==> src/rtl/cpu_pkg.sv <==
// Shared fetch-unit definitions: PC defaults, fetch FSM encodings, instruction reset value.
package cpu_pkg;

    localparam int          PC_WIDTH_DEF     = 32;
    localparam logic [31:0] RESET_VECTOR_DEF = 32'h0000_0000;
    localparam logic [31:0] INSTR_RESET      = 32'h0000_0000;

    typedef enum logic [1:0] {
        BOOT  = 2'd0,
        FETCH = 2'd1,
        EXEC  = 2'd2
    } fetch_state_t;

endpackage

==> src/rtl/branch_target_adder.sv <==
// Combinational PC+4 and PC+4+(sext(OFFSET)<<2); both wrap modulo 2^PC_WIDTH.
module branch_target_adder #(
    parameter int PC_WIDTH     = 32,
    parameter int OFFSET_WIDTH = 8
) (
    input  logic [PC_WIDTH-1:0]     PC,
    input  logic [OFFSET_WIDTH-1:0] OFFSET,
    output logic [PC_WIDTH-1:0]     PC_PLUS4,
    output logic [PC_WIDTH-1:0]     BRANCH_TARGET
);

    localparam logic [PC_WIDTH-1:0] FOUR = PC_WIDTH'(4);

    logic [PC_WIDTH-1:0] offset_ext;
    logic [PC_WIDTH-1:0] offset_bytes;

    // Word offset -> byte offset; sign extension happens before the shift.
    assign offset_ext    = {{(PC_WIDTH-OFFSET_WIDTH){OFFSET[OFFSET_WIDTH-1]}}, OFFSET};
    assign offset_bytes  = offset_ext << 2;
    assign PC_PLUS4      = PC + FOUR;
    assign BRANCH_TARGET = PC_PLUS4 + offset_bytes;

endmodule

==> src/rtl/pc_fetch_unit.sv <==
// Program counter and BOOT/FETCH/EXEC sequencer against the instruction cache.
// Optional PC_ALIGN_CHECK_EN: force-align loaded PCs and raise a sticky MISALIGN flag.
module pc_fetch_unit
    import cpu_pkg::*;
#(
    parameter int                 PC_WIDTH     = PC_WIDTH_DEF,
    parameter logic [PC_WIDTH-1:0] RESET_VECTOR = PC_WIDTH'(RESET_VECTOR_DEF),
    parameter int                 OFFSET_WIDTH = 8
) (
    input  logic                    CLK,
    input  logic                    RESET,
    input  logic [PC_WIDTH-1:0]     PC_NEXT,
    input  logic [OFFSET_WIDTH-1:0] OFFSET,
    input  logic [31:0]             IMEM_INSTR,
    input  logic                    IMEM_BUSYWAIT,
    input  logic                    DMEM_BUSYWAIT,
    output logic                    IMEM_READ,
    output logic [PC_WIDTH-1:0]     IMEM_ADDR,
    output logic [PC_WIDTH-1:0]     PC,
    output logic [PC_WIDTH-1:0]     PC_PLUS4,
    output logic [PC_WIDTH-1:0]     BRANCH_TARGET,
    output logic [31:0]             INSTR,
    output logic                    INSTR_VALID
`ifdef PC_ALIGN_CHECK_EN
    ,
    output logic                    MISALIGN
`endif
);

    fetch_state_t        state, state_next;
    logic [PC_WIDTH-1:0] pc_q;
    logic [PC_WIDTH-1:0] pc_load;
    logic [31:0]         instr_q;
    logic                valid_q;
    logic                fetch_done;
    logic                exec_done;

    assign fetch_done = (state == FETCH) && !IMEM_BUSYWAIT;
    assign exec_done  = (state == EXEC)  && !DMEM_BUSYWAIT;

    always_ff @(posedge CLK) begin
        if (!RESET) state <= BOOT;
        else        state <= state_next;
    end

    always_comb begin
        state_next = state;
        IMEM_READ  = 1'b0;
        unique case (state)
            BOOT:  state_next = FETCH;
            FETCH: begin
                IMEM_READ = 1'b1;
                if (!IMEM_BUSYWAIT) state_next = EXEC;
            end
            EXEC:  if (!DMEM_BUSYWAIT) state_next = FETCH;
            default: state_next = BOOT;
        endcase
    end

`ifdef PC_ALIGN_CHECK_EN
    logic misalign_q;
    logic next_misaligned;

    assign next_misaligned = |PC_NEXT[1:0];
    assign pc_load         = {PC_NEXT[PC_WIDTH-1:2], 2'b00};
    assign MISALIGN        = misalign_q;

    always_ff @(posedge CLK) begin
        if (!RESET)                           misalign_q <= 1'b0;
        else if (exec_done && next_misaligned) misalign_q <= 1'b1;
    end
`else
    assign pc_load = PC_NEXT;
`endif

    always_ff @(posedge CLK) begin
        if (!RESET) begin
            pc_q    <= RESET_VECTOR;
            instr_q <= INSTR_RESET;
            valid_q <= 1'b0;
        end else begin
            if (fetch_done) begin
                instr_q <= IMEM_INSTR;
                valid_q <= 1'b1;
            end
            if (exec_done) begin
                pc_q    <= pc_load;
                valid_q <= 1'b0;
            end
        end
    end

    assign PC          = pc_q;
    assign IMEM_ADDR   = pc_q;
    assign INSTR       = instr_q;
    assign INSTR_VALID = valid_q;

    branch_target_adder #(
        .PC_WIDTH     (PC_WIDTH),
        .OFFSET_WIDTH (OFFSET_WIDTH)
    ) u_bta (
        .PC            (pc_q),
        .OFFSET        (OFFSET),
        .PC_PLUS4      (PC_PLUS4),
        .BRANCH_TARGET (BRANCH_TARGET)
    );

endmodule

==> config.mk <==
export PLATFORM = asap7
export DESIGN_NAME = pc_fetch_unit
export DESIGN_NICKNAME = d
export VERILOG_FILES = /design/src/rtl/cpu_pkg.sv /design/src/rtl/branch_target_adder.sv /design/src/rtl/pc_fetch_unit.sv
export SDC_FILE = /design/constraint.sdc
export NUM_CORES = 1
export LEC_CHECK = 0
export BUFFER_PORTS_ARGS = -buffer_cell BUFx2_ASAP7_75t_R
export CAP_MARGIN = 20
export CELL_PAD_IN_SITES_DETAIL_PLACEMENT = 1
export CELL_PAD_IN_SITES_GLOBAL_PLACEMENT = 2
export CORE_MARGIN = 1
export CORE_UTILIZATION = 32
export CORNER = WC
export CTS_CLUSTER_SIZE = 16
export DETAILED_ROUTE_END_ITERATION = 8
export PLACE_DENSITY = 0.82
export SYNTH_ARGS = -nofsm -noshare
export SYNTH_HDL_FRONTEND = slang
export SYNTH_HIERARCHICAL = 1
export SYNTH_MINIMUM_KEEP_SIZE = 0
export SYNTH_SLANG_ARGS = --single-unit
export TNS_END_PERCENT = 5
==> constraint.sdc <==
# times in ps, capacitances in fF
create_clock -name CLK -period 970 [get_ports CLK]
set_input_delay 97 -clock CLK [delete_from_list [all_inputs] [get_ports CLK]]
set_output_delay 97 -clock CLK [all_outputs]
set_load 3 [all_outputs]
After elaboration in Yosys (flattened, before gate mapping)
Cells that the tools add are included.

Bits in registers: 67. Bits in latches: 0. Bits in writable memories: 0. Bits in read-only memories: 0. Input port bits: 76. Output and inout bits: 162. Memories: 0.

Add/sub/neg operators: 2. Multiply operators: 0. Div/mod/pow operators: 0. Order comparisons: 0. Eq/ne operators: 4. Shifts and indexed selects: 0. Muxes and demuxes: 4. Bitwise gates (word level): 1. Reductions and logical operators: 7.

Operators with widths (count): 32-bit by 3-bit adder with 32-bit output (second input constant) (1); 32-bit adder (1); 2-bit case mux with 3 select lines (1); 2-bit two-way mux (2); 2-bit != test (second input constant) (2); 2-bit by 1-bit equality test with 1-bit output (second input constant) (1); 2-bit equality test (second input constant) (1); 1-bit logical AND (2); 1-bit logical NOT (2); 2-bit logical NOT (1); 2-bit AND reduction (1); 2-bit OR reduction (1); 1-bit two-way mux (1); 1-bit NOT (1).

Depth between registers and ports, before layout
Gate-level depths: netlist (run 1).

Depth in word-level cells: 3. Mapped depth: 16. Gate-level depth less buffers: 13.

By module
The synthesis (run 1) kept the hierarchy.

Modules (own cells, without submodules): pc_fetch_unit (instances 1, cells each 401, area each 50.243 um^2, sequential area each 19.537 um^2); branch_target_adder (instances 1, cells each 434, area each 46.962 um^2, sequential area each 0.000 um^2).

Worst setup path before layout (run 1)
No wires, ideal clock.

Path type: reg-to-output. Start: register pc_q[11] (netlist: IMEM_ADDR[11]). End: output BRANCH_TARGET[27]. Data arrival time: 714.2 ps. Slack: 158.8 ps. Stages on the path, launching flop included: 15. Buffers on the path: 2. Cells stage by stage: DFFHQNx1 > INVx1 > BUFx3 > AND4x1 > AND4x1 > BUFx6f > AND4x1 > XNOR2x2 > INVx3 > AND2x4 > AND4x1 > AOI21x1 > AND3x1 > OR4x1 > OR3x1.

Word-level cells in the longest chain between the ends: 2.

Ends and longest elaborated chain: from (decl) (line pc_fetch_unit.sv:31) `logic [PC_WIDTH-1:0] pc_q;`; from (signal assigned) (line pc_fetch_unit.sv:87) `pc_q <= pc_load;`; 32-bit by 3-bit adder with 32-bit output (line branch_target_adder.sv:20) `assign PC_PLUS4 = PC + FOUR;`; net PC_PLUS4[26] (line pc_fetch_unit.sv:20) `output logic [PC_WIDTH-1:0] PC_PLUS4,`; 32-bit adder (line branch_target_adder.sv:21) `assign BRANCH_TARGET = PC_PLUS4 + offset_bytes;`; to (decl) (line pc_fetch_unit.sv:21) `output logic [PC_WIDTH-1:0] BRANCH_TARGET,`.

The timed path passes the listed nets, and every way through them passes these cells.

Worst setup path in the final report (run 1)
Start: register pc_q[13] (netlist: IMEM_ADDR[13]). End: output BRANCH_TARGET[30].

Word-level cells in the longest chain between the ends: 2.

Ends and longest elaborated chain (line): 32-bit by 3-bit adder with 32-bit output (branch_target_adder.sv:20); 32-bit adder (branch_target_adder.sv:21).

Every way passes these cells.

==> reports/metrics.yaml, run 1 <==
placed_area_sq_um: 104
cts_tree: "built"
fin_worst_skew_ps: 4.78
die_y_um: 19.4
diodes: 0
crit_fanout: 9
ios: 238
m4WireLength_um: 254
crit_type: "flip-flop to primary output"
path_clk_slew_ps: 34
design_area_sq_um: 106
drive_above_1_share_pct: 52.4
cp-end-kind: "primary output"
globalplace.congestion: 0.556
layout.nets: 1020
clockRootBuffer: "BUFx4"
synth_area_leaders: "DFFHQNx1, XNOR2x2, OA211x2"
syn_area_sq_um: 97.2
wirelength_m2_mm: 1.06
fin_crit_ps: 934
post-cts-setup-buffers: 0
netSwitchingFraction_pct: 31.5
dr.pass1.iters: 4
regArea_sq_um: 19.6
initial_utilization_pct: 32.4
setup_ws_ps: 35.8
dp_slack_ps: 118
numCtsBuffers: 9
grt_start_max_net_pins: 48
p_seq_share_pct: 36.0
yosysTopAreaCellShare_pct: 20.1
core.rowCount: 64
start_kind: "flip-flop"
p_switching_mw: 0.0622
p_per_area_mw_per_mm2: 1860
syn2layout_area_growth_pct: 9.21
layout_common_cells: "BUFx2, INVx1, OA211x2, DFFHQNx1, XNOR2x2"
grt_pass1_wl_mm: 3.96
internal-power_mw: 0.134
hold_slack_ps: 50.9
yosys_warnings: 33
grt_setup_unrepaired: "false"
fin_crit_sh_pct: 96.3
max_freq_mhz: 1070
cts_buffer_depth: 2
async_flop_share_pct: 0
ir_drop_mv: 0.803
die_w_um: 19.4
yosys.area.top_type: "DFFHQNx1"
drt_iter0_markers: 200
grt_usage_pct: 8.06
grt_remaining_overflow: 0
drt-total-wl_mm: 2.61
core_area_sq_um: 300
cap_violations: 0
clock-sinks: 67
vias: 7847
dieArea_sq_um: 377
setup_viol: 0
crit_arrival_ps: 837
dr_wl_m3_mm: 1.16
p_leak_nw: 1450
hold_violations: 0
clockPowerShare_pct: 27.1
max_slew.worst_pin.slew_ps: 204
ys_types: 47
grt_pass1_vias: 7304
multi_input_area_sq_um: 57.4
min_path_type: "input port to flip-flop"
htreeDepth: 3
nFillCells: 1922
final_antenna_net_count: 0
relSlewSlack_pct: 36.3
drc_errors: 0
syn_inst: 835
dpl.hpwl_mm: 2.04
ys.flop_type: "DFFHQNx1"
slew_violations: 0
routed_via_density: 7.29
numPortBuffers: 237
tns_ps: 0
pwr-share-comb_pct: 36.9
outcome: "finished, final reports clean"
seq_area_frac_synth_pct: 20.1
wl_per_cell_um: 2.42
synth-seq-cells: 67
final_common_cell: "BUFx2"
clk_latency_ps: 91
required_ps: 873
syn_nets: 912
postSynthAreaPerCell_sq_um: 0.116
==> cell usage after synthesis (3+ instances only) <==
library cell	number
AND3x1	36
XNOR2x2	60
OA21x2	19
BUFx6f	43
OAI21x1	6
AO22x1	7
NAND3x1	8
BUFx3	45
AO32x1	10
OR4x1	40
OR5x1	4
AND5x1	5
NOR2x1	9
AO21x1	59
INVx3	3
BUFx2	64
OR2x2	8
AO221x1	5
XNOR2x1	4
DFFHQNx1	67
AND4x1	37
INVx1	105
OR3x1	20
AND2x2	30
NAND2x1	20
XOR2x2	8
OA211x2	76
AOI21x1	10
==> cell families after synthesis <==
kind of cell / synth area share [%]
flip-flops: 20.1
buffers and inverters: 20.8
AO/OA/AOI/OAI: 23.1
adder cells (fa/ha/maj): 0.480
XOR/XNOR: 11.9
AND/OR/NAND/NOR: 23.5
==> power groups by stage <==
stage	Clock [mW]	Combinational, mW	Sequential (mW)
2_1_floorplan	0	0.0632	0.0729
3_3_place_gp	0	0.0731	0.0736
3_5_place_dp	0	0.0733	0.0737
4_1_cts	0.0548	0.0735	0.0712
5_1_grt	0.0571	0.0764	0.0713
6_report	0.0535	0.0729	0.0711
==> metal layers <==
| layer | share of wire, % | up-vias | track usage, % |
|---|---|---|---|
| M1 | - | 3042 | - |
| M2 | 41 | 4206 | 18.2 |
| M3 | 44 | 453 | 14.9 |
| M4 | 9.8 | 144 | 3.66 |
| M5 | 5.0 | 2 | 2.77 |
| M6 | 0 | 0 | 0 |
| M7 | 0 | - | 0 |
==> area by class of cell <==
type	instances	area share [%]
Inverter	109	4.68
Timing Repair Buffer	252	17.3
Sequential cell	67	18.4
Tap cell	128	3.52
Clock buffer	14	1.80
Clock inverter	2	0.137
Multi-Input combinational cell	504	54.1
==> sequential cells by signal (all words and copies together) (netlist names) <==
| register | count |
|---|---|
| IMEM_ADDR | 32 |
| INSTR | 32 |
| INSTR_VALID | 1 |
| state | 2 |
==> through the flow <==
| stage | utilization (%) | total power, mW | cells |
|---|---|---|---|
| CTS | 35.3 | 0.199 | 1076 |
| global route | 35.3 | 0.205 | 1076 |
| global placement | 34.6 | 0.147 | 1060 |
| detailed placement | 34.6 | 0.147 | 1060 |
| finish | 35.3 | 0.198 | 1076 |
| floorplan | - | 0.136 | 835 |
==> final timing paths <==
| check | cells past startpoint | slack (ps) | startpoint | endpoint |
|---|---|---|---|---|
| hold / removal | 2 | 51 | IMEM_INSTR[19] | INSTR[19] |
| setup / recovery | 12 | 36 | IMEM_ADDR[13] | BRANCH_TARGET[30] |
| hold reg to reg | 2 | 126 | IMEM_ADDR[0] | IMEM_ADDR[0] |
| setup reg to reg | 3 | 516 | state[0] | INSTR[25] |
==> worst max-delay path, cell delays in order (launching register included) <==
cell,delay (ps)
DFFHQNx1,77
INVx1,48
AND4x1,87
AND4x2,93
AND4x1,58
XNOR2x2,54
AND4x1,67
AO32x1,51
AND2x2,40
AND4x1,46
AO21x1,27
XNOR2x2,54
BUFx2,37
==> timing repair <==
| action | CTS | global route |
|---|---|---|
| setup endpoints to repair | 0 | 6 |
| endpoints found under the hold margin | 0 | 0 |
| hold buffers | 0 | 0 |
| gates resized for setup | 0 | 8 |
No activity file was read; power rests on OpenSTA's default activity.
==> run 2: changes to the inputs <==
--- a/config.mk
+++ b/config.mk
@@ -14,10 +14,9 @@
 export CORNER = WC
 export CTS_CLUSTER_SIZE = 16
 export DETAILED_ROUTE_END_ITERATION = 8
+export GPL_TIMING_DRIVEN = 0
 export PLACE_DENSITY = 0.82
 export SYNTH_ARGS = -nofsm -noshare
 export SYNTH_HDL_FRONTEND = slang
-export SYNTH_HIERARCHICAL = 1
-export SYNTH_MINIMUM_KEEP_SIZE = 0
 export SYNTH_SLANG_ARGS = --single-unit
 export TNS_END_PERCENT = 5
==> reports/metrics.yaml, run 2 <==
path_clk_slew_ps: 35
rr_startpoint: "state[0]"
ys_types: 43
async_flop_share_pct: 0
start_kind: "flip-flop"
htreeDepth: 3
grt_start_max_net_pins: 12
slew_violations: 0
globalplace.congestion: 0.569
fin_crit_ps: 945
syn_inst: 846
synth_area_leaders: "DFFHQNx1, BUFx2, XNOR2x2"
placed_area_sq_um: 117
ys.flop_type: "DFFHQNx1"
core.rowCount: 64
ios: 238
grt_remaining_overflow: 0
crit_type: "flip-flop to primary output"
cp-end-kind: "primary output"
grt_setup_unrepaired: "false"
dp_slack_ps: 113
dr.pass1.iters: 4
crit_start: "IMEM_ADDR[3]"
outcome: "finished, final reports clean"
drc_errors: 0
syn_nets: 923
hp-start: "RESET"
wl_per_cell_um: 2.22
crit_arrival_ps: 848
layout_common_cells: "BUFx2, INVx1, OA211x2, DFFHQNx1, OR2x2"
cts_tree: "built"
ir_drop_mv: 0.742
core_area_sq_um: 300
clockRootBuffer: "BUFx4"
hold_slack_ps: 51.8
seq_area_frac_synth_pct: 20.2
crit_fanout: 9
synthMostInstantiatedCell: "BUFx2"
cap_violations: 0
fin_worst_skew_ps: 5.53
dpl.hpwl_mm: 2.34
grtUsagem2_pct: 18.5
grt_pass1_vias: 7935
layout.nets: 1174
drive_above_1_share_pct: 62.2
initial_utilization_pct: 32.2
die_w_um: 19.4
clock-sinks: 67
final_common_cell: "BUFx2"
grt_usage_pct: 8.67
crit_family: "simple AND/OR/NAND/NOR gates"
design_area_sq_um: 120
tns_ps: 0
clk_latency_ps: 90
hold_violations: 0
max_slew.worst_pin.slew_ps: 105
min_path_type: "input port to flip-flop"
syn_area_sq_um: 96.5
cts_buffer_depth: 2
final_antenna_net_count: 0
grt.busiest_layer: "M2"
drt_iter0_markers: 156
grtUsagem4_pct: 4.58
nFillCells: 2074
drt-total-wl_mm: 2.72
die_y_um: 19.4
dieArea_sq_um: 375
postSynthAreaPerCell_sq_um: 0.114
synth-seq-cells: 67
yosys_warnings: 1
p_leak_nw: 1760
numCtsBuffers: 9
ys_top_cells_by_count: "BUFx2, INVx1, OA211x2, DFFHQNx1, OR2x2"
critPathMaxStageDelay_ps: 85
required_ps: 873
routed_via_density: 6.69
setup_ws_ps: 24.8
crit_buf_inv: 3
yosys.area.top_type: "DFFHQNx1"
crit_slowest_cell: "DFFHQNx1"
use_m3_pct: 16.6
fin_crit_sh_pct: 97.4
crit_chain: "BUFx6f > OR5x1 > BUFx6f > OR3x2 > OR4x1 > AO222x2 > OR3x1 > AND2x2 > AO32x1 > OR4x1 > AND5x2 > BUFx2"
syn2layout_area_growth_pct: 24.6
postCtsHoldBufs: 0
diodes: 0
max_freq_mhz: 1060
yosysTopAreaCellShare_pct: 20.2
grt_pass1_wl_mm: 4.09
relSlewSlack_pct: 67.2
vias: 8217
p_per_area_mw_per_mm2: 1730
setup_viol: 0
numPortBuffers: 235
==> run 2: worst reg2reg max path: stages, from the launching register on <==
cell and delay (ps):
DFFHQNx1 101, INVx1 26, OR3x1 50, BUFx2 54, BUFx2 68, NAND2x1 30, OA211x2 43, BUFx2 26
==> run 2: kinds of logic (layout without fill, tap and decap cells) <==
logic type	after synthesis	after routing	share of synthesized area [%]
flops	67	67	20.2
fa+ha+maj	2	2	0.347
simple gates	264	264	26.1
buf+inv	235	490	15.3
compound gates	215	215	27.6
xor+xnor	63	63	10.5
==> run 2: cell type report <==
type	instances	area (sq um)	area share, %
plain buffers	150	11.2	9.29
clock inverters	1	0.0729	0.0606
repair buffers	240	17.5	14.6
flip-flops and latches	67	19.5	16.2
well taps	128	3.73	3.10
inverters	85	3.73	3.10
multi-input cells	544	62.3	51.8
clock buffers	14	2.23	1.86
==> run 2: per-layer routing <==
| layer | wire, um | vias to the layer above |
|---|---|---|
| M7 | 0 | - |
| M6 | 0 | 0 |
| M5 | 142 | 2 |
| M4 | 312 | 133 |
| M3 | 1220 | 434 |
| M2 | 1040 | 4312 |
| M1 | - | 3336 |
==> run 2: worst paths after layout <==
kind	endpoint	slack, ps	cells past startpoint
min reg2reg	state[1]	135	2
max reg2reg	IMEM_ADDR[26]	555	7
max	BRANCH_TARGET[31]	25	12
min	state[1]	52	2
==> run 2: metrics by stage <==
step	instances	total power, mW	utilization (%)
2_1_floorplan	846	0.130	-
3_3_place_gp	1209	0.151	39.2
3_5_place_dp	1209	0.152	39.2
4_1_cts	1224	0.210	40.0
5_1_grt	1229	0.215	40.1
6_report	1229	0.208	40.1
==> run 2: repair_timing <==
action	4_1_cts	5_1_grt
endpoints found under the setup margin	0	9
setup buffers	0	5
resized for setup	0	6
==> run 2: report_power, final <==
group | internal, mW | switching, mW
Clock | 0.0358 | 0.0235
Combinational | 0.0393 | 0.0367
Sequential | 0.0692 | 0.00172
==> run 3: changes to the inputs <==
--- a/config.mk
+++ b/config.mk
@@ -10,12 +10,12 @@
 export CELL_PAD_IN_SITES_DETAIL_PLACEMENT = 1
 export CELL_PAD_IN_SITES_GLOBAL_PLACEMENT = 2
 export CORE_MARGIN = 1
-export CORE_UTILIZATION = 32
+export CORE_UTILIZATION = 34
 export CORNER = WC
 export CTS_CLUSTER_SIZE = 16
 export DETAILED_ROUTE_END_ITERATION = 8
 export GPL_TIMING_DRIVEN = 0
-export PLACE_DENSITY = 0.82
+export PLACE_DENSITY = 0.87
 export SYNTH_ARGS = -nofsm -noshare
 export SYNTH_HDL_FRONTEND = slang
 export SYNTH_SLANG_ARGS = --single-unit
==> constraint.sdc (replaced) <==
# times in ps, capacitances in fF
create_clock -name CLK -period 1127 [get_ports CLK]
set_input_delay 112.7 -clock CLK [delete_from_list [all_inputs] [get_ports CLK]]
set_output_delay 112.7 -clock CLK [all_outputs]
set_load 3 [all_outputs]
==> reports/metrics.yaml, run 3 (synthesis gave the netlist of run 2 again) <==
grt_usage_pct: 8.93
ir_drop_mv: 0.439
rr_startpoint: "state[0]"
cap_violations: 0
cp-end-kind: "primary output"
drc_errors: 0
die_y_um: 18.8
slew_violations: 0
clk_latency_ps: 90
core.rowCount: 62
syn2layout_area_growth_pct: 23.3
min_path_type: "input port to flip-flop"
crit_fanout: 9
start_kind: "flip-flop"
min_path_cells: 2
r2r_setup_slack_ps: 713
wl_per_cell_um: 2.19
relSlewSlack_pct: 68.5
max_slew.worst_pin.slew_ps: 101
numPortBuffers: 235
crit_type: "flip-flop to primary output"
placed_area_sq_um: 117
path_clk_slew_ps: 33
drt-total-wl_mm: 2.67
grt_setup_unrepaired: "false"
initial_utilization_pct: 34.3
dr.pass1.iters: 4
numCtsBuffers: 9
cts-resized-gates: 0
postCtsHoldBufs: 0
final_common_cell: "BUFx2"
drive_above_1_share_pct: 62.0
cts_tree: "built"
fin_crit_sh_pct: 86.6
crit_chain: "BUFx6f > OR5x1 > BUFx3 > OR3x2 > OR4x1 > AO222x2 > OR3x1 > AND2x2 > AO32x1 > OR4x1 > AND5x2 > BUFx2"
final_antenna_net_count: 0
whs_endpoint: "state[1]"
layout.nets: 1169
max_freq_mhz: 1020
hold_slack_ps: 66.6
routed_via_density: 6.75
dieArea_sq_um: 355
crit_arrival_ps: 863
required_ps: 1014
setup_viol: 0
dpl.hpwl_mm: 2.30
diodes: 0
critPathMaxStageDelay_ps: 85
htreeDepth: 3
hp-start: "RESET"
clock-sinks: 67
rr_worst_depth: 7
outcome: "finished, final reports clean"
grt_remaining_overflow: 0
p_per_area_mw_per_mm2: 1420
globalplace.congestion: 0.567
clockRootBuffer: "BUFx4"
fin_crit_ps: 976
design_area_sq_um: 119
grt_pass1_vias: 7933
grt_pass1_wl_mm: 4.10
post-cts-setup-buffers: 0
hold_violations: 0
cp_common_cell: "OR4x1"
drt_iter0_markers: 194
grt_start_max_net_pins: 11
tns_ps: 0
vias: 8245
worst_r2r_endpoint: "IMEM_ADDR[26]"
p_leak_nw: 1730
ios: 238
crit_slowest_cell: "OR4x1"
die_w_um: 18.8
cts_buffer_depth: 2
core_area_sq_um: 281
layout_common_cells: "BUFx2, INVx1, OA211x2, DFFHQNx1, OR2x2"
fin_worst_skew_ps: 5.27
run 3: worst max path at each step:
stage / from / to / slack (ps) / depth (start not counted)
after floorplan: IMEM_ADDR[2] / BRANCH_TARGET[31] / 311 / 11
after global placement: IMEM_ADDR[2] / BRANCH_TARGET[31] / 259 / 12
after global routing: IMEM_ADDR[2] / BRANCH_TARGET[31] / 116 / 12
after CTS: IMEM_ADDR[3] / BRANCH_TARGET[31] / 149 / 12
final: IMEM_ADDR[3] / BRANCH_TARGET[31] / 151 / 12
after detailed placement: IMEM_ADDR[3] / BRANCH_TARGET[31] / 254 / 12
run 3: cell type report:
class	count	area, sq um
flip-flops and latches	67	19.5
fillers	1986	162
well taps	124	3.62
clock buffers	16	1.78
plain buffers	150	11.0
inverters	85	3.73
multi-input cells	544	62.2
repair buffers	235	17.1
run 3: where the power goes:
part | internal [mW] | switching, mW
Combinational | 0.0338 | 0.0317
Sequential | 0.0596 | 0.00146
Clock | 0.0215 | 0.0188
Total | 0.115 | 0.0519
run 3: critical path: cells and delay by family (launching register included):
family	cells	cell delay (ps)
and+or+nand+nor	7	428
DFF	1	84
AOI/OAI and AO/OA	2	138
buffers and inverters	3	118
run 3: metal layers:
metal  wire length [um]  global-route usage, %
M7                    0                      0
M6                    0                      0
M5                  125                   2.99
M4                  289                   4.74
M3                 1220                   17.3
M2                 1040                   18.7
run 3: through the flow:
| step | power, mW | util (%) | worst slack, ps | cells |
|---|---|---|---|---|
| global placement | 0.130 | 41.7 | 259 | 1205 |
| floorplan | 0.112 | - | 311 | 846 |
| global route | 0.174 | 42.3 | 116 | 1221 |
| finish | 0.169 | 42.3 | 151 | 1221 |
| detailed placement | 0.131 | 41.7 | 254 | 1205 |
| CTS | 0.170 | 42.3 | 149 | 1221 |
